Note: the PDK is modified. The flow below ran on ASAP7 with modified .lib files, in which the cells' delays, pin capacitances and power were randomly rescaled. The results are therefore not those of the original ASAP7. The other PDK files (.lef, .gds, wire RC) are unchanged.

<file path="src/rtl/mips_cpu_mem_pkg.sv">
`default_nettype none
// ============================================================================
// Module      : mips_cpu_mem_pkg
// Description : Shared types and helpers for the MIPS load/store unit.
// Revision    : 1.0 - initial release
// ============================================================================
package mips_cpu_mem_pkg;

  // Access size as encoded on the core's req_size field
  typedef enum logic [1:0] {
    SIZE_BYTE = 2'b00,
    SIZE_HALF = 2'b01,
    SIZE_WORD = 2'b10,
    SIZE_FULL = 2'b11
  } size_t;

  // Load/store sequencer states
  typedef enum logic [1:0] {
    IDLE  = 2'd0,
    BUS   = 2'd1,
    RDATA = 2'd2,
    RESP  = 2'd3
  } mem_state_t;

  // Number of bytes touched by an access of the given size on an nbytes-wide bus
  function automatic logic [3:0] size_bytes(input size_t size, input int nbytes);
    case (size)
      SIZE_BYTE: return 4'd1;
      SIZE_HALF: return 4'd2;
      SIZE_WORD: return 4'd4;
      default:   return 4'(nbytes);
    endcase
  endfunction

endpackage
`default_nettype wire

</file>
<file path="src/rtl/mips_cpu_mem_lane.sv">
`default_nettype none
// ============================================================================
// Module      : mips_cpu_mem_lane
// Description : Combinational byte-lane logic: byteenable generation, store
//               data replication and load data extract / extend.
// Revision    : 1.0 - initial release
// ============================================================================
module mips_cpu_mem_lane
  import mips_cpu_mem_pkg::*;
#(
  parameter int DATA_WIDTH = 32
) (
  input  logic [1:0]                       size_i,
  input  logic [$clog2(DATA_WIDTH/8)-1:0]  lane_i,
  input  logic                             signed_i,
  input  logic [DATA_WIDTH-1:0]            wdata_i,
  input  logic [DATA_WIDTH-1:0]            rdata_i,
  output logic [DATA_WIDTH/8-1:0]          be_o,
  output logic [DATA_WIDTH-1:0]            wdata_o,
  output logic [DATA_WIDTH-1:0]            rdata_o
);
  localparam int NBYTES = DATA_WIDTH / 8;

  size_t                  w_size;
  logic [NBYTES-1:0]      w_mask;
  logic [DATA_WIDTH-1:0]  w_shift;
  logic [DATA_WIDTH-1:0]  w_keep;
  logic                   w_sign;

  assign w_size = size_t'(size_i);

  // Size-wide enable mask and store data copied onto every lane of that size
  always_comb begin
    w_mask  = '1;
    wdata_o = wdata_i;
    case (w_size)
      SIZE_BYTE: begin
        w_mask  = NBYTES'(1);
        wdata_o = {NBYTES{wdata_i[7:0]}};
      end
      SIZE_HALF: begin
        w_mask  = NBYTES'(3);
        wdata_o = {(NBYTES/2){wdata_i[15:0]}};
      end
      SIZE_WORD: begin
        w_mask  = NBYTES'(15);
        wdata_o = {(NBYTES/4){wdata_i[31:0]}};
      end
      default: ;
    endcase
  end

  assign be_o    = w_mask << lane_i;
  assign w_shift = rdata_i >> {lane_i, 3'b000};

  // Keep mask and sign bit for the loaded item; full width needs no extension
  always_comb begin
    w_keep = '1;
    w_sign = 1'b0;
    case (w_size)
      SIZE_BYTE: begin
        w_keep = DATA_WIDTH'(8'hFF);
        w_sign = signed_i & w_shift[7];
      end
      SIZE_HALF: begin
        w_keep = DATA_WIDTH'(16'hFFFF);
        w_sign = signed_i & w_shift[15];
      end
      SIZE_WORD: begin
        w_keep = DATA_WIDTH'(32'hFFFF_FFFF);
        w_sign = signed_i & w_shift[31];
      end
      default: ;
    endcase
  end

  assign rdata_o = (w_shift & w_keep) | ({DATA_WIDTH{w_sign}} & ~w_keep);

endmodule
`default_nettype wire

</file>
<file path="src/rtl/mips_cpu_mem_access.sv">
`default_nettype none
// ============================================================================
// Module      : mips_cpu_mem_access
// Description : Load/store unit bridging the multicycle MIPS core to an
//               Avalon-MM master port. Byte/half/word/full-width accesses,
//               lane steering, sign/zero extension, waitrequest handling.
//               Optional macro MIPS_MEM_MISALIGN_CHECK_EN: misaligned
//               requests are answered with resp_error and no bus access;
//               otherwise the offending low address bits are cleared.
// Revision    : 1.0 - initial release
// ============================================================================
module mips_cpu_mem_access
  import mips_cpu_mem_pkg::*;
#(
  parameter int DATA_WIDTH = 32,
  parameter int ADDR_WIDTH = 32
) (
  input  logic                    clk,
  input  logic                    reset,
  input  logic                    req_valid,
  output logic                    req_ready,
  input  logic                    req_write,
  input  logic [1:0]              req_size,
  input  logic                    req_signed,
  input  logic [ADDR_WIDTH-1:0]   req_addr,
  input  logic [DATA_WIDTH-1:0]   req_wdata,
  output logic                    resp_valid,
  output logic [DATA_WIDTH-1:0]   resp_rdata,
  output logic                    resp_error,
  output logic [ADDR_WIDTH-1:0]   address,
  output logic                    read,
  output logic                    write,
  input  logic                    waitrequest,
  output logic [DATA_WIDTH-1:0]   writedata,
  output logic [DATA_WIDTH/8-1:0] byteenable,
  input  logic [DATA_WIDTH-1:0]   readdata
);
  localparam int NBYTES = DATA_WIDTH / 8;
  localparam int LANE_W = $clog2(NBYTES);

  mem_state_t             state_q, state_d;
  logic                   write_q;
  logic [1:0]             size_q;
  logic                   signed_q;
  logic [ADDR_WIDTH-1:0]  addr_q;
  logic [DATA_WIDTH-1:0]  wdata_q;
  logic [DATA_WIDTH-1:0]  rdata_q;
  logic                   error_q;

  logic                   w_accept;
  logic                   w_err;
  logic                   w_in_bus;
  logic [LANE_W-1:0]      w_lo_mask;
  logic [ADDR_WIDTH-1:0]  w_addr_aligned;
  logic [NBYTES-1:0]      w_be;
  logic [DATA_WIDTH-1:0]  w_wdata_rep;
  logic [DATA_WIDTH-1:0]  w_ld_data;

  assign req_ready = (state_q == IDLE) || (state_q == RESP);
  assign w_accept  = req_valid && req_ready;

  // Low address bits that must be zero for an access of the requested size
  assign w_lo_mask      = LANE_W'(size_bytes(size_t'(req_size), NBYTES) - 4'd1);
  assign w_addr_aligned = {req_addr[ADDR_WIDTH-1:LANE_W], req_addr[LANE_W-1:0] & ~w_lo_mask};

`ifdef MIPS_MEM_MISALIGN_CHECK_EN
  assign w_err = |(req_addr[LANE_W-1:0] & w_lo_mask);
`else
  assign w_err = 1'b0;
`endif

  // State register
  always_ff @(posedge clk or posedge reset) begin
    if (reset) state_q <= IDLE;
    else       state_q <= state_d;
  end

  // Next-state decode; RESP doubles as an accept slot for back-to-back requests
  always_comb begin
    state_d = state_q;
    case (state_q)
      IDLE, RESP: begin
        if (w_accept) state_d = w_err ? RESP : BUS;
        else          state_d = IDLE;
      end
      BUS: begin
        if (!waitrequest) state_d = write_q ? RESP : RDATA;
      end
      RDATA:   state_d = RESP;
      default: state_d = IDLE;
    endcase
  end

  // Request capture on accept and load data capture in RDATA
  always_ff @(posedge clk or posedge reset) begin
    if (reset) begin
      write_q  <= 1'b0;
      size_q   <= 2'b00;
      signed_q <= 1'b0;
      addr_q   <= '0;
      wdata_q  <= '0;
      rdata_q  <= '0;
      error_q  <= 1'b0;
    end else if (w_accept) begin
      write_q  <= req_write;
      size_q   <= req_size;
      signed_q <= req_signed;
      addr_q   <= w_addr_aligned;
      wdata_q  <= req_wdata;
      rdata_q  <= '0;
      error_q  <= w_err;
    end else if (state_q == RDATA) begin
      rdata_q  <= w_ld_data;
    end
  end

  mips_cpu_mem_lane #(
    .DATA_WIDTH (DATA_WIDTH)
  ) u_lane (
    .size_i   (size_q),
    .lane_i   (addr_q[LANE_W-1:0]),
    .signed_i (signed_q),
    .wdata_i  (wdata_q),
    .rdata_i  (readdata),
    .be_o     (w_be),
    .wdata_o  (w_wdata_rep),
    .rdata_o  (w_ld_data)
  );

  // Bus outputs are driven only while in BUS, idle at zero otherwise
  assign w_in_bus   = (state_q == BUS);
  assign read       = w_in_bus & ~write_q;
  assign write      = w_in_bus & write_q;
  assign address    = w_in_bus ? {addr_q[ADDR_WIDTH-1:LANE_W], LANE_W'(0)} : '0;
  assign byteenable = w_in_bus ? w_be : '0;
  assign writedata  = w_in_bus ? w_wdata_rep : '0;

  assign resp_valid = (state_q == RESP);
  assign resp_rdata = rdata_q;
  assign resp_error = error_q;

endmodule
`default_nettype wire

</file>
<file path="config.mk">
export PLATFORM = asap7
export DESIGN_NAME = mips_cpu_mem_access
export DESIGN_NICKNAME = d
export VERILOG_FILES = /design/src/rtl/mips_cpu_mem_pkg.sv /design/src/rtl/mips_cpu_mem_lane.sv /design/src/rtl/mips_cpu_mem_access.sv
export SDC_FILE = /design/constraint.sdc
export NUM_CORES = 1
export LEC_CHECK = 0
export ABC_AREA = 1
export ABC_CLOCK_PERIOD_IN_PS = 500
export BC_NLDM_LIB_FILES = /design/modified/asap7sc7p5t_AO_RVT_FF_nldm_211120.lib /design/modified/asap7sc7p5t_INVBUF_RVT_FF_nldm_220122.lib /design/modified/asap7sc7p5t_OA_RVT_FF_nldm_211120.lib /design/modified/asap7sc7p5t_SIMPLE_RVT_FF_nldm_211120.lib /design/modified/asap7sc7p5t_SEQ_RVT_FF_nldm_220123.lib
export BUFFER_PORTS_ARGS = -buffer_cell BUFx2_ASAP7_75t_R
export CAP_MARGIN = 40
export CORE_ASPECT_RATIO = 0.6
export CORE_MARGIN = 2
export CORE_UTILIZATION = 50
export CORNER = BC
export DETAILED_ROUTE_END_ITERATION = 10
export PLACE_DENSITY = 0.77
export SLEW_MARGIN = 20
export SYNTH_ARGS = -nofsm -noshare
export SYNTH_HDL_FRONTEND = slang
export SYNTH_HIERARCHICAL = 1
export SYNTH_MINIMUM_KEEP_SIZE = 0
export SYNTH_SLANG_ARGS = --single-unit
</file>
<file path="constraint.sdc">
# times in ps, capacitances in fF
create_clock -name clk -period 500 [get_ports clk]
set_input_delay 25 -clock clk [delete_from_list [all_inputs] [get_ports clk]]
set_output_delay 25 -clock clk [all_outputs]
set_load 10 [all_outputs]
</file>
<file path="asap7_excerpts/config.mk">
# Excerpt of asap7/config.mk
# The design's config.mk overrides what is set with ?=.
export DONT_USE_CELLS          = *x1p*_ASAP7* *xp*_ASAP7*
export DONT_USE_CELLS          += SDF* ICG*
export IO_PLACER_H             ?= M4
export IO_PLACER_V             ?= M5
export PLACE_DENSITY ?= 0.60
export MIN_ROUTING_LAYER       ?= M2
export MIN_CLK_ROUTING_LAYER   ?= M4
export MAX_ROUTING_LAYER       ?= M7
</file>
<file path="asap7_excerpts/tech.lef">
# Excerpt of asap7/lef/asap7_tech_1x_201209.lef
LAYER M1
  TYPE ROUTING ;
  DIRECTION VERTICAL ;
  PITCH 0.036 ;
  WIDTH 0.018 ;
END M1
LAYER M2
  TYPE ROUTING ;
  DIRECTION HORIZONTAL ;
  WIDTH 0.018 ;
  PITCH 0.045 0.036 ;
END M2
LAYER M3
  TYPE ROUTING ;
  DIRECTION VERTICAL ;
  PITCH 0.036 ;
  WIDTH 0.018 ;
END M3
LAYER M4
  TYPE ROUTING ;
  DIRECTION HORIZONTAL ;
  PITCH 0.048 ;
  WIDTH 0.024 ;
END M4
LAYER M5
  TYPE ROUTING ;
  DIRECTION VERTICAL ;
  PITCH 0.048 ;
  WIDTH 0.024 ;
END M5
LAYER M6
  TYPE ROUTING ;
  DIRECTION HORIZONTAL ;
  PITCH 0.064 ;
  WIDTH 0.032 ;
END M6
LAYER M7
  TYPE ROUTING ;
  DIRECTION VERTICAL ;
  PITCH 0.064 ;
  WIDTH 0.032 ;
  TYPE ROUTING ;
  DIRECTION VERTICAL ;
END M7
# Excerpt of asap7/lef/asap7sc7p5t_28_R_1x_220121a.lef
SITE asap7sc7p5t
  CLASS CORE ;
  SIZE 0.054 BY 0.270 ;
END asap7sc7p5t
</file>
<file path="asap7_excerpts/setRC.tcl">
# Excerpt of asap7/setRC.tcl
# kohm/um and fF/um, for estimates until the routed wires are extracted.
set_layer_rc -layer M2 -resistance 4.62311E-02 -capacitance 1.84542E-01
set_layer_rc -layer M3 -resistance 3.63251E-02 -capacitance 1.53955E-01
set_layer_rc -layer M4 -resistance 2.03083E-02 -capacitance 1.89434E-01
set_layer_rc -layer M5 -resistance 1.93005E-02 -capacitance 1.71593E-01
set_layer_rc -layer M6 -resistance 1.18619E-02 -capacitance 1.76146E-01
set_layer_rc -layer M7 -resistance 1.25311E-02 -capacitance 1.47030E-01
set_wire_rc -signal -resistance 3.23151E-02 -capacitance 1.73323E-01
set_wire_rc -clock -resistance 5.13971E-02 -capacitance 1.44549E-01
</file>
<file path="asap7_excerpts/modified/cells.lib">
/* modified .lib: these are not the original PDK's values */
/* An excerpt, not the whole library; the values are the modified ones that the flow read. Cells:
   for some kinds of gate, the type with the most instances after synthesis of run 1. Some cells of
   the worst setup path after layout of run 1 are included. Delay tables are given for some arcs of
   that path, cut to the rows and columns near its slews and loads. Where several tables fit an
   arc's edges, the slowest sets its delay; tables that set no delay on this path are left out.
   Further tables are examples, with their first few index points only. Units and nominal
   conditions, the same in each file, are given once. Other cells, attributes and tables are
   omitted. */
/* /design/modified/asap7sc7p5t_AO_RVT_FF_nldm_211120.lib (modified) */
library (asap7sc7p5t_AO_RVT_FF_nldm_211120) {
  delay_model : table_lookup;
  capacitive_load_unit (1,ff);
  leakage_power_unit : "1pW";
  time_unit : "1ps";
  voltage_unit : "1V";
  nom_voltage : 0.77;
  lu_table_template (delay_template_7x7_x1) {
    variable_1 : input_net_transition;
    variable_2 : total_output_net_capacitance;
  }
  cell (AO21x1_ASAP7_75t_R) {
    area : 0.08748;
    leakage_power () {
      value : 36.9068;
    }
    pin (Y) {
      direction : output;
      function : "(A1 * A2) + (B)";
      max_capacitance : 46.08;
    }
    pin (A1) {
      direction : input;
      capacitance : 0.520807;
      rise_capacitance : 0.520807;
      fall_capacitance : 0.513741;
    }
    pin (A2) {
      direction : input;
      capacitance : 0.532705;
      rise_capacitance : 0.532705;
      fall_capacitance : 0.532561;
    }
    pin (B) {
      direction : input;
      capacitance : 0.532949;
      rise_capacitance : 0.526527;
      fall_capacitance : 0.532949;
    }
  }
  cell (AOI21x1_ASAP7_75t_R) {
    area : 0.11664;
    pin (Y) {
      direction : output;
      function : "(!A1 * !B) + (!A2 * !B)";
      max_capacitance : 23.04;
      timing () {
        related_pin : "B";
        timing_sense : negative_unate;
        timing_type : combinational;
        when : "(A1 * !A2)";
        cell_rise (delay_template_7x7_x1) {
          index_1 ("5, 10, 20");
          index_2 ("0.36, 0.72");
          values ( \
            "12.1771, 14.0124", \
            "14.8926, 16.7325", \
            "18.7163, 21.172" \
          );
        }
      }
    }
    pin (A1) {
      direction : input;
      capacitance : 1.04142;
      rise_capacitance : 1.02756;
      fall_capacitance : 1.04142;
    }
    pin (A2) {
      direction : input;
      capacitance : 0.915407;
      rise_capacitance : 0.914626;
      fall_capacitance : 0.915407;
    }
    pin (B) {
      direction : input;
      capacitance : 1.04296;
      rise_capacitance : 1.04296;
      fall_capacitance : 1.04087;
    }
  }
}
/* /design/modified/asap7sc7p5t_INVBUF_RVT_FF_nldm_220122.lib (modified) */
library (asap7sc7p5t_INVBUF_RVT_FF_nldm_211120) {
  lu_table_template (delay_template_7x7_x1) {
    variable_1 : input_net_transition;
    variable_2 : total_output_net_capacitance;
  }
  cell (BUFx2_ASAP7_75t_R) {
    area : 0.0729;
    leakage_power () {
      value : 35.6612;
    }
    pin (Y) {
      direction : output;
      function : "A";
      max_capacitance : 92.16;
      timing () {
        related_pin : "A";
        timing_sense : positive_unate;
        timing_type : combinational;
        cell_rise (delay_template_7x7_x1) {
          index_1 ("10, 20");
          index_2 ("5.76, 11.52, 23.04");
          values ( \
            "28.8918, 39.6763, 60.8748", \
            "32.6558, 43.4388, 64.6522" \
          );
        }
      }
    }
    pin (A) {
      direction : input;
      capacitance : 0.565501;
      rise_capacitance : 0.565501;
      fall_capacitance : 0.565172;
    }
  }
  cell (INVx1_ASAP7_75t_R) {
    area : 0.04374;
    leakage_power () {
      value : 15.3296;
    }
    pin (Y) {
      direction : output;
      function : "!A";
      max_capacitance : 46.08;
      timing () {
        related_pin : "A";
        timing_sense : negative_unate;
        timing_type : combinational;
        cell_fall (delay_template_7x7_x1) {
          index_1 ("80, 160");
          index_2 ("5.76, 11.52, 23.04");
          values ( \
            "53.4403, 79.5525, 120.175", \
            "68.7655, 104.158, 156.976" \
          );
        }
      }
    }
    pin (A) {
      direction : input;
      capacitance : 0.690553;
      rise_capacitance : 0.690515;
      fall_capacitance : 0.690553;
    }
  }
}
/* /design/modified/asap7sc7p5t_OA_RVT_FF_nldm_211120.lib (modified) */
library (asap7sc7p5t_OA_RVT_FF_nldm_211120) {
  lu_table_template (delay_template_7x7_x1) {
    variable_1 : input_net_transition;
    variable_2 : total_output_net_capacitance;
  }
  power_lut_template (power_template_7x7_x1) {
    variable_1 : input_transition_time;
    variable_2 : total_output_net_capacitance;
  }
  cell (OA211x2_ASAP7_75t_R) {
    area : 0.11664;
    pin (Y) {
      direction : output;
      function : "(A1 * B * C) + (A2 * B * C)";
      max_capacitance : 92.16;
      timing () {
        related_pin : "B";
        timing_sense : positive_unate;
        timing_type : combinational;
        when : "(A1 * A2 * C)";
        cell_fall (delay_template_7x7_x1) {
          index_1 ("80, 160, 320");
          index_2 ("1.44, 2.88");
          values ( \
            "64.2617, 68.3104", \
            "86.1688, 90.6786", \
            "118.93, 124.007" \
          );
        }
      }
    }
    pin (A1) {
      direction : input;
      capacitance : 0.562813;
      rise_capacitance : 0.558105;
      fall_capacitance : 0.562813;
    }
    pin (A2) {
      direction : input;
      capacitance : 0.593236;
      rise_capacitance : 0.59287;
      fall_capacitance : 0.593236;
    }
    pin (B) {
      direction : input;
      capacitance : 0.454498;
      rise_capacitance : 0.454498;
      fall_capacitance : 0.447503;
    }
    pin (C) {
      direction : input;
      capacitance : 0.465151;
      rise_capacitance : 0.465151;
      fall_capacitance : 0.456708;
    }
  }
  cell (OAI21x1_ASAP7_75t_R) {
    area : 0.11664;
    leakage_power () {
      value : 43.0401;
    }
    pin (Y) {
      direction : output;
      function : "(!A1 * !A2) + (!B)";
      max_capacitance : 46.08;
      internal_power () {
        related_pin : "B";
        when : "(!A1 * A2)";
        rise_power (power_template_7x7_x1) {
          index_1 ("5, 10");
          index_2 ("0.72, 1.44, 2.88");
          values ( \
            "0.358665, 0.3656, 0.375246", \
            "0.350356, 0.354541, 0.363383" \
          );
        }
      }
    }
    pin (A1) {
      direction : input;
      capacitance : 1.28878;
      rise_capacitance : 1.28878;
      fall_capacitance : 1.27392;
    }
    pin (A2) {
      direction : input;
      capacitance : 1.12208;
      rise_capacitance : 1.12071;
      fall_capacitance : 1.12208;
    }
    pin (B) {
      direction : input;
      capacitance : 1.43405;
      rise_capacitance : 1.4334;
      fall_capacitance : 1.43405;
    }
  }
}
/* /design/modified/asap7sc7p5t_SIMPLE_RVT_FF_nldm_211120.lib (modified) */
library (asap7sc7p5t_SIMPLE_RVT_FF_nldm_250407) {
  lu_table_template (delay_template_7x7) {
    variable_1 : input_net_transition;
    variable_2 : total_output_net_capacitance;
  }
  power_lut_template (power_template_7x7) {
    variable_1 : input_transition_time;
    variable_2 : total_output_net_capacitance;
  }
  cell (AND3x1_ASAP7_75t_R) {
    area : 0.08748;
    cell_leakage_power : 47.7169;
    leakage_power () {
      value : 47.7169;
    }
    pin (Y) {
      direction : output;
      function : "(A * B * C)";
      max_capacitance : 46.08;
      timing () {
        related_pin : "C";
        timing_sense : positive_unate;
        timing_type : combinational;
        cell_rise (delay_template_7x7) {
          index_1 ("20, 40, 80");
          index_2 ("0.72, 1.44");
          values ( \
            "19.9527, 22.6922", \
            "21.7662, 24.5822", \
            "24.5747, 27.4642" \
          );
        }
      }
    }
    pin (A) {
      direction : input;
      capacitance : 0.483458;
      rise_capacitance : 0.482792;
      fall_capacitance : 0.483458;
    }
    pin (B) {
      direction : input;
      capacitance : 0.453211;
      rise_capacitance : 0.453211;
      fall_capacitance : 0.444944;
    }
    pin (C) {
      direction : input;
      capacitance : 0.477609;
      rise_capacitance : 0.477609;
      fall_capacitance : 0.468774;
    }
  }
  cell (NAND2x1_ASAP7_75t_R) {
    area : 0.08748;
    cell_leakage_power : 31.3998;
    leakage_power () {
      value : 31.3998;
    }
    pin (Y) {
      direction : output;
      function : "(!A) + (!B)";
      max_capacitance : 46.08;
      timing () {
        related_pin : "A";
        timing_sense : negative_unate;
        timing_type : combinational;
        cell_rise (delay_template_7x7) {
          index_1 ("5, 10, 20");
          index_2 ("0.72, 1.44");
          values ( \
            "11.6324, 14.6358", \
            "14.091, 17.1123", \
            "18.4414, 22.0363" \
          );
        }
      }
    }
    pin (A) {
      direction : input;
      capacitance : 0.949502;
      rise_capacitance : 0.949502;
      fall_capacitance : 0.919873;
    }
    pin (B) {
      direction : input;
      capacitance : 0.950884;
      rise_capacitance : 0.949467;
      fall_capacitance : 0.950884;
    }
  }
  cell (NOR2x1_ASAP7_75t_R) {
    area : 0.08748;
    cell_leakage_power : 30.2761;
    leakage_power () {
      value : 30.2761;
    }
    pin (Y) {
      direction : output;
      function : "(!A * !B)";
      max_capacitance : 46.08;
      timing () {
        related_pin : "A";
        timing_sense : negative_unate;
        timing_type : combinational;
        cell_rise (delay_template_7x7) {
          index_1 ("5, 10, 20");
          index_2 ("0.72, 1.44");
          values ( \
            "7.89409, 10.0919", \
            "9.31204, 11.58", \
            "11.1388, 13.8429" \
          );
        }
      }
      internal_power () {
        related_pin : "B";
        rise_power (power_template_7x7) {
          index_1 ("5, 10");
          index_2 ("0.72, 1.44");
          values ( \
            "0.355494, 0.363709", \
            "0.34636, 0.353173" \
          );
        }
      }
    }
    pin (A) {
      direction : input;
      capacitance : 0.980496;
      rise_capacitance : 0.947475;
      fall_capacitance : 0.980496;
    }
    pin (B) {
      direction : input;
      capacitance : 0.993771;
      rise_capacitance : 0.993771;
      fall_capacitance : 0.992007;
    }
  }
  cell (OR2x2_ASAP7_75t_R) {
    area : 0.08748;
    cell_leakage_power : 51.2635;
    leakage_power () {
      value : 51.2635;
    }
    pin (Y) {
      direction : output;
      function : "(A) + (B)";
      max_capacitance : 92.16;
      timing () {
        related_pin : "A";
        timing_sense : positive_unate;
        timing_type : combinational;
        cell_rise (delay_template_7x7) {
          index_1 ("5, 10");
          index_2 ("1.44, 2.88, 5.76");
          values ( \
            "16.8548, 19.634, 24.5335", \
            "18.6964, 21.4684, 26.377" \
          );
        }
      }
    }
    pin (A) {
      direction : input;
      capacitance : 0.43633;
      rise_capacitance : 0.426748;
      fall_capacitance : 0.43633;
    }
    pin (B) {
      direction : input;
      capacitance : 0.434752;
      rise_capacitance : 0.434752;
      fall_capacitance : 0.434318;
    }
  }
  cell (TIEHIx1_ASAP7_75t_R) {
    area : 0.04374;
    cell_leakage_power : 0.406478;
    leakage_power () {
      value : 0.406478;
    }
    pin (H) {
      direction : output;
      function : "1";
    }
  }
}
/* /design/modified/asap7sc7p5t_SEQ_RVT_FF_nldm_220123.lib (modified) */
library (asap7sc7p5t_SEQ_RVT_FF_nldm_220123) {
  lu_table_template (delay_template_7x7) {
    variable_1 : input_net_transition;
    variable_2 : total_output_net_capacitance;
  }
  power_lut_template (passive_power_template_7x1) {
    variable_1 : input_transition_time;
  }
  cell (DFFASRHQNx1_ASAP7_75t_R) {
    area : 0.37908;
    leakage_power () {
      value : 135.376;
    }
    pin (QN) {
      direction : output;
      function : "IQN";
      max_capacitance : 46.08;
      timing () {
        related_pin : "CLK";
        timing_sense : non_unate;
        timing_type : rising_edge;
        cell_fall (delay_template_7x7) {
          index_1 ("10, 20, 40, 80");
          index_2 ("0.72, 1.44");
          values ( \
            "49.8515, 54.991", \
            "53.5224, 58.6538", \
            "58.959, 64.0861", \
            "66.1811, 71.3019" \
          );
        }
      }
    }
    pin (CLK) {
      direction : input;
      capacitance : 0.467931;
      rise_capacitance : 0.467931;
      fall_capacitance : 0.467751;
      internal_power () {
        when : "(!D * !RESETN * !SETN * !QN)";
        rise_power (passive_power_template_7x1) {
          index_1 ("5, 10, 20");
          values ( \
            "0.317775, 0.313177, 0.308723" \
          );
        }
      }
    }
    pin (D) {
      direction : input;
      capacitance : 0.579789;
      rise_capacitance : 0.579789;
      fall_capacitance : 0.577075;
    }
    pin (RESETN) {
      direction : input;
      capacitance : 0.746705;
      rise_capacitance : 0.746705;
      fall_capacitance : 0.744282;
    }
    pin (SETN) {
      direction : input;
      capacitance : 1.08295;
      rise_capacitance : 1.08076;
      fall_capacitance : 1.08295;
    }
    ff (IQN,IQNN) {
      clear : "!SETN";
      clocked_on : "CLK";
      next_state : "!D";
      preset : "!RESETN";
    }
  }
}
</file>
# results with the modified .lib
The excerpt's cells in the synthesized netlist of run 1
instances and area
  cell type         count  area (um^2)
  NOR2x1            203    17.758
  INVx1             110    4.811
  DFFASRHQNx1       102    38.666
  AND3x1            70     6.124
  OAI21x1           65     7.582
  NAND2x1           59     5.161
  AO21x1            52     4.549
  BUFx2             49     3.572
  AOI21x1           2      0.233
  OR2x2             2      0.175
  OA211x2           1      0.117
  TIEHIx1           1      0.044
  other types (18)  94     10.920
  total             810    99.713

Slew, load and delay along the final worst setup path of run 1
With extracted wires. A load is pins plus wire; the timer also models wire resistance, so a delay can differ from the table's value at that load.

start of the path
  kind = flip-flop to output port
  clock arrival at the launching flip-flop = 72.2 ps

arc by arc
  cell type    pins       edge in and out  input wire delay (ps)  input transition (ps)  output load (fF)  arc delay (ps)
  DFFASRHQNx1  CLK to QN  rise to fall     0.0                    32.3                   1.39              61.6
  INVx2        A to Y     fall to rise     0.1                    24.5                   22.93             57.0
  INVx1        A to Y     rise to fall     4.0                    113.9                  8.00              70.3
  OA211x2      B to Y     fall to fall     1.5                    100.5                  1.06              68.8
  AOI21x1      B to Y     fall to rise     0.0                    16.5                   0.60              18.9
  AND3x1       C to Y     rise to rise     0.1                    29.0                   0.63              20.4
  BUFx2        A to Y     rise to rise     0.0                    12.2                   10.58             37.7

at the end point
  arrival = 414.4 ps
  required time = 475.0 ps
  setup slack = 60.6 ps

# results with the modified .lib
==> results.toml, run 1 <==
[timing]
finalClockSkew_ps = 4.417
rsz0062_at_grt = "no"
tns_ps = 0
maxClockFrequency_ghz = 2.276
hold_viol_final = 0
hold_ws_ps = 6.329
layout_min_cycle_time_ps = 439.4
drv_slew = 0
worst_slew_pin_slew_ps = 184.3
post-route-period-util_pct = 87.89
timing.final.ws_setup_ps = 60.56
slew_headroom_pct = 42.40
setup_violations = 0

[grt]
grt_pass1_vias = 8158
grt_pass1_wl_mm = 4.385
gr-usage-all-layers_pct = 10.10
grt_start_max_net_pins = 70
gr-total-overflow = 0

[clock_network]
cts.sinks = 102
clk_pin_slew_ps = 35
clockBufferDepth = 2
cts_root_buffer = "BUFx4"
postCtsSetupRepairBufs = 0
numCtsBuffers = 9
ctsResizeCount = 0
insertion_delay_ps = 72
hold_buffers = 209
h-tree-depth = 3
cts_tree = "built"

[drt]
drc = 0
ant_nets = 0
vias = 8735
avgRoutedWirePerCell_microns = 2.063
dr.pass1.iters = 4
drt_wl_total_mm = 2.818
drt_iter0_drc = 239
via_per_inst = 6.395

[synthesis]
ys_seq_elements = 102
syn_inst = 810
yosysWarnings = 33
synth_area_sq_um = 99.71
synth_seq_area_share_pct = 38.78
synth.avg_cell_area_sq_um = 0.1231
synth_cell_type_count = 30

[floorplanning]
io_pins = 209
die_x_microns = 22.23
initial_core_util_pct = 52.19
die_h_microns = 14.94
fp-row-count = 39
dieArea_sq_um = 332.1
design.core.area_sq_um = 191.1

[cells_and_area]
drive_gt1_share_pct = 39.75
final_common_cell = "BUFx2"
antenna_cells = 0
final_util_pct = 69.93
area_delta_synth_final_pct = 33.98
final_cell_mix = "BUFx2 (415), NOR2x1 (203), INVx1 (108)"
fin_nets = 1387

[placed_design]
hpwl_mm = 1.925
gp_congestion = 0.5674
io_buffers = 205
preCtsSetupSlack_ps = 119.0

[critical_path]
path_cells = "INVx2, INVx1, OA211x2, AOI21x1, AND3x1, BUFx2"
cp_num_cells = 6
rr_worst_depth = 9
cp_slowest_cell = "INVx1"
worstSetupPathType = "flop to output pin"
crit_arrival_ps = 414
required_ps = 475
cp-start-kind = "flop"
crit_family = "buffers and inverters"
critPathMaxFanout = 25
crit_buf_inv = 3
worstSetupEndpointType = "output pin"
cpPeakStageDelay_ps = 70

[status]
status = "completed"

[run]
maxCapViolations = 0

[power_and_ir_drop]
power_w = 0.002542
p_per_area_nw_per_um2 = 19020
leakage_nw = 38.00
irDropWorstVdd_mv = 5.466

[hold_path]
hold_path.class = "input port to asynchronous set/reset pin"
-- stage by stage --
stage	instances	instance area, sq um
after CTS	1365	133.5
after detailed placement	1140	116.3
after floorplan	913	104.2
after global routing	1366	133.6
final	1366	133.6
after global placement	1140	116.3
-- logic make-up (layout without fill, tap and decap cells) --
family | count (synthesis) | after routing | synth area share, %
other | 2 | 105 | 0.08773
DFF | 102 | 102 | 38.78
AOI/OAI and AO/OA | 144 | 144 | 15.37
buffers and inverters | 183 | 558 | 11.70
and+or+nand+nor | 379 | 379 | 34.07
-- sequential cells by signal (all words and copies together), names as in the netlist --
signal	flops
signed_q	1
write_q	1
addr_q	32
resp_rdata	32
state_q	2
size_q	2
wdata_q	32
-- where the power goes --
| group | internal (W) | total (W) | leakage, nW | switching (W) |
|---|---|---|---|---|
| sequential | 0.000501 | 0.000577 | 8.53 | 0.0000759 |
| combinational | 0.000489 | 0.00180 | 28.9 | 0.00131 |
| clock | 0.0000423 | 0.000163 | 0.601 | 0.000121 |
-- per-layer routing --
metal	up-vias	wire length (microns)	GRT usage [%]	share of wire (%)
M7	-	0	0	0
M6	0	0	0	0
M5	0	171	3.674	6.1
M4	149	432	4.847	15
M3	719	1240	18.52	44
M2	4544	973	22.72	35
M1	3323	-	-	-
-- tightest hold or removal path: stages --
cell and delay, ps:
BUFx2 14, BUFx2 17, BUFx2 19, INVx3 52
-- path summary, 6_finish.rpt --
path                               startpoint        endpoint  slack, ps
worst max-delay path                size_q[1]   byteenable[2]         61
min in group clk                  readdata[6]   resp_rdata[6]          8
max in group asynchronous               reset  resp_rdata[17]        366
worst min register to register  resp_rdata[1]   resp_rdata[1]         51
worst min-delay path                    reset       addr_q[8]          6
worst max register to register      size_q[1]  resp_rdata[28]        108
-- synth_stat cells (all sizes together) --
cell type,number,share of area (%)
AO21,52,4.6
NOR2,207,18
AOI22,1,0.15
TIEHI,1,0.044
DFFASRHQN,102,39
AO221,8,1.2
OR2,2,0.18
AOI21,2,0.23
BUF,67,6.4
OR3,1,0.088
AND3,71,6.3
OA211,1,0.12
NOR3,2,0.58
INV,116,5.3
AND2,36,3.2
OAI21,65,7.6
NAND2,60,5.3
OA21,15,1.5
TIELO,1,0.044
-- layout make-up --
type,count,area [sq um]
Sequential cell,102,38.67
Clock inverter,7,1.021
Inverter,116,5.380
Clock buffer,9,0.9185
Multi-Input combinational cell,523,49.30
Timing Repair Buffer,426,31.45
Tie cell,105,4.593
Fill cell,1039,57.46
Tap cell,78,2.274
Note: power is estimated with default switching activity, not from simulation.
==> run 2: changes to the inputs <==
- ABC_CLOCK_PERIOD_IN_PS: 500 -> 480
- MAX_ROUTING_LAYER: unset -> M5
- clock period: 500 -> 480 ps (I/O delays scaled with it)
# results with the modified .lib
==> results.toml, run 2 (synthesis gave the netlist of run 1 again) <==
[drt]
top_layer = "M5"
m3_length_mm = 1.227
avgRoutedWirePerCell_microns = 2.045
drt_iter0_drc = 229
ant_nets = 0
drt_wl_total_mm = 2.800
dr_wl_m4_microns = 417
via_per_inst = 6.338
m2_length_microns = 969
vias = 8677
dr.pass1.iters = 4
drc = 0

[timing]
worst_slew_pin_slew_ps = 178.5
setup_violations = 0
drv_slew = 0
tns_ps = 0
maxClockFrequency_ghz = 2.443
post-route-period-util_pct = 85.27
timing.final.ws_setup_ps = 70.71
finalClockSkew_ps = 5.202
layout_min_cycle_time_ps = 409.3
hold_viol_final = 0
rsz0062_at_grt = "no"
slew_headroom_pct = 44.22

[clock_network]
cts_tree = "built"
numCtsBuffers = 9
cts_root_buffer = "BUFx4"
insertion_delay_ps = 73
ctsResizeCount = 0
clockBufferDepth = 2
cts.sinks = 102
clk_pin_slew_ps = 32
h-tree-depth = 3

[cells_and_area]
fin_area_sq_um = 134.4
final_util_pct = 70.34
num-fill-cells = 1026
antenna_cells = 0
final_common_cell = "BUFx2"
area_delta_synth_final_pct = 34.78
final_cell_mix = "BUFx2 (416), NOR2x1 (203), INVx1 (108)"
fin_nets = 1391
final_cell_count_no_fill = 1369
drive_gt1_share_pct = 39.89

[placed_design]
io_buffers = 205
hpwl_mm = 1.947
detailed_place.area_sq_um = 116.8
place_inst = 1143
gp_congestion = 0.6227
preCtsSetupSlack_ps = 97.71

[critical_path]
crit_family = "buffers and inverters"
crit_buf_inv = 3
worstSetupPathType = "flop to output pin"
required_ps = 456
rr_worst_depth = 10
critPathMaxFanout = 25
cp-start-kind = "flop"
path_cells = "INVx2, NOR2x2, INVx5, OA21x2, AND3x1, BUFx2"
cp_slowest_cell = "DFFASRHQNx1"
cpPeakStageDelay_ps = 61
worstSetupEndpointType = "output pin"
cp_num_cells = 6
crit_arrival_ps = 385

[floorplanning]
initial_core_util_pct = 52.19
fp-row-count = 39
dieArea_sq_um = 332.1
die_h_microns = 14.94
io_pins = 209
design.core.area_sq_um = 191.1
die_x_microns = 22.23

[hold_path]
holdPathStages = 5
hold_path.class = "input port to flop"

[grt]
gr-total-overflow = 0
grt_pass1_wl_mm = 4.349
gr-usage-all-layers_pct = 13.14
grt_start_max_net_pins = 70
grt_pass1_vias = 8162

[power_and_ir_drop]
p_per_area_nw_per_um2 = 19820
irDropWorstVdd_mv = 6.603
leakage_nw = 38.41

[status]
status = "completed"

[run]
maxCapViolations = 0
-- run 2: cell types whose count changed in the layout (fill, tap and decap cells not counted), sizes merged --
cell     change
BUF          +7
CKINVDC      -1
INV          -3
-- run 2: area by class of cell --
cell class | count | area [sq um] | share of cell area (%)
Clock buffer | 12 | 1.881 | 1.399
Clock inverter | 3 | 0.2916 | 0.2170
Inverter | 116 | 5.380 | 4.003
Multi-Input combinational cell | 523 | 49.30 | 36.68
Sequential cell | 102 | 38.67 | 28.77
Tap cell | 78 | 2.274 | 1.692
Tie cell | 105 | 4.593 | 3.417
Timing Repair Buffer | 430 | 32.02 | 23.82
-- run 2: tightest hold or removal path: stages --
cell	delay, ps
BUFx2	15
BUFx2	20
OAI21x1	11
INVx1	7
OR2x2	18
-- run 2: final timing paths --
check	startpoint	to	slack [ps]
worst max-delay path	size_q[1]	byteenable[1]	71
worst min-delay path	waitrequest	state_q[0]	4
worst max register to register	addr_q[0]	resp_rdata[21]	89
worst min register to register	resp_rdata[9]	resp_rdata[9]	51
max in group asynchronous	reset	wdata_q[19]	374
min in group asynchronous	reset	resp_rdata[19]	15
-- run 2: per-stage QoR --
| step | hold WS [ps] | power, W |
|---|---|---|
| 2_1_floorplan | 20.88 | 0.002172 |
| 5_1_grt | 1.767 | 0.002763 |
| 3_5_place_dp | 42.15 | 0.002412 |
| 4_1_cts | 1.325 | 0.002657 |
| 6_report | 4.096 | 0.002664 |
| 3_3_place_gp | 41.86 | 0.002402 |
-- run 2: per-layer routing --
| metal | track usage [%] | vias to the layer above |
|---|---|---|
| M1 | - | 3330 |
| M2 | 22.73 | 4500 |
| M3 | 18.33 | 697 |
| M4 | 4.675 | 150 |
| M5 | 4.011 | 0 |
| M6 | - | 0 |
| M7 | - | - |
-- run 2: where the power goes --
group	internal [W]	leakage [nW]	switching, W
Combinational	0.000508	29.1	0.00137
Sequential	0.000521	8.53	0.0000773
Clock	0.0000766	0.789	0.000114
-- run 2: repair_timing --
action	in CTS	in global routing
endpoints found under the hold margin	94	0
setup buffers	0	0
hold buffers	211	0
setup endpoints to repair	0	0
==> run 3: changes to the inputs <==
- GPL_TIMING_DRIVEN: unset -> 0
# results with the modified .lib
==> results.toml, run 3 (synthesis gave the netlist of run 1 again) <==
[cells_and_area]
multi_input_area_sq_um = 49.30
antenna_cells = 0
fin_area_sq_um = 139.8
drive_gt1_share_pct = 42.32
final_util_pct = 73.18
num-fill-cells = 1063
final_common_cell = "BUFx2"
final_cell_mix = "BUFx2 (465), NOR2x1 (203), INVx1 (109)"
area_delta_synth_final_pct = 40.22
seq_area_sq_um = 38.67
fin_nets = 1446
final_cell_count_no_fill = 1425

[drt]
drt_wl_total_mm = 2.976
drt_iter0_drc = 201
drc = 0
ant_nets = 0
via_per_inst = 6.229
dr.pass1.iters = 4
vias = 8876
avgRoutedWirePerCell_microns = 2.088

[clock_network]
cts_tree = "built"
cts_root_buffer = "BUFx4"
clockBufferDepth = 2
ctsResizeCount = 0
h-tree-depth = 3
numCtsBuffers = 9
cts.sinks = 102
postCtsSetupRepairBufs = 0
insertion_delay_ps = 74
clk_pin_slew_ps = 32

[timing]
setup_violations = 0
maxClockFrequency_ghz = 2.456
tns_ps = 0
slew_headroom_pct = 75.72
rsz0062_at_grt = "no"
post-route-period-util_pct = 84.83
finalClockSkew_ps = 5.703
worst_slew_pin_slew_ps = 77.70
drv_slew = 0
layout_min_cycle_time_ps = 407.2
hold_viol_final = 0

[critical_path]
cpPeakStageDelay_ps = 57
cpMostUsedCell = "BUFx2"
cp_slowest_cell = "DFFASRHQNx1"
path_cells = "INVx1, BUFx3, NOR2x2, INVx5, BUFx2, AO21x1, AND3x1, BUFx2"
crit_arrival_ps = 383
cp-start-kind = "flop"
required_ps = 456
critPathMaxFanout = 10
worstSetupPathType = "flop to output pin"
crit_family = "buffers and inverters"
crit_buf_inv = 5
worstSetupEndpointType = "output pin"

[power_and_ir_drop]
irDropWorstVdd_mv = 5.657
p_per_area_nw_per_um2 = 19550
leakage_nw = 40.39
power_w = 0.002733

[floorplanning]
io_pins = 209
initial_core_util_pct = 52.19
die_x_microns = 22.23
dieArea_sq_um = 332.1
design.core.area_sq_um = 191.1
die_h_microns = 14.94
fp-row-count = 39

[run]
maxCapViolations = 0

[status]
status = "completed"

[placed_design]
io_buffers = 205
detailed_place.area_sq_um = 122.1
place_inst = 1198
gp_congestion = 0.6660
hpwl_mm = 2.194

[grt]
grt_pass1_wl_mm = 4.530
grt_pass1_vias = 8333
gr-usage-all-layers_pct = 13.94
grt_start_max_net_pins = 45
gr-total-overflow = 0

[hold_path]
hold_path.class = "input port to flop"
run 3: cell count changes in the layout (fill, tap and decap cells not counted), moves of 2 or more:
cell          before  now
BUFx12f            0    4
BUFx3              9    5
BUFx2            416  465
INVx4              1    3
CKINVDCx6p67       0    2
BUFx6f             4    8
run 3: stage by stage:
stage                     hold slack (ps)  setup slack (ps)
after floorplan                     20.88             188.3
after global placement              41.67             98.00
after detailed placement            42.05             157.6
after CTS                           4.289             70.43
after global routing                3.203             53.15
final                               7.619             72.83
run 3: worst min-delay path: cells and delay by family:
kind | cells | cell delay (ps)
AOI/OAI and AO/OA | 2 | 18
buffers and inverters | 1 | 15
and+or+nand+nor | 3 | 45
run 3: worst paths after layout:
check	endpoint	cells after the start	from	slack, ps
max in group asynchronous	wdata_q[24]	7	reset	364
worst min register to register	resp_rdata[29]	1	resp_rdata[29]	50
worst max-delay path	writedata[15]	8	size_q[1]	73
worst max register to register	resp_rdata[13]	10	size_q[0]	149
worst min-delay path	resp_rdata[29]	6	readdata[29]	8
min in group asynchronous	resp_rdata[0]	5	reset	14
run 3: report_power, final:
group | switching, W | total (W) | internal (W)
clock network | 0.000120 | 0.000176 | 0.0000551
logic | 0.00141 | 0.00196 | 0.000554
registers | 0.0000730 | 0.000594 | 0.000521
total | 0.00160 | 0.00273 | 0.00113
run 3: layout make-up:
type	instances	share of cell area (%)
Timing Repair Buffer	418	22.15
Sequential cell	102	27.65
Clock buffer	10	0.8863
Clock inverter	6	0.7716
Inverter	116	3.837
Tap cell	78	1.627
Tie cell	105	3.285
Buffer	67	4.536
Multi-Input combinational cell	523	35.26
run 3: routing by layer:
layer | GRT usage, % | wire [microns] | vias to the layer above
M5 | 4.023 | 192 | 0
M2 | 25.19 | 1112 | 4551
M4 | 5.284 | 450 | 143
M6 | - | 0 | 0
M7 | - | 0 | -
M3 | 18.44 | 1220 | 741
M1 | - | - | 3441
run 3: timing repair:
action / in CTS / in global routing
endpoints found under the setup margin: 0 / 0
hold endpoints to repair: 101 / 0
hold buffers: 211 / 0
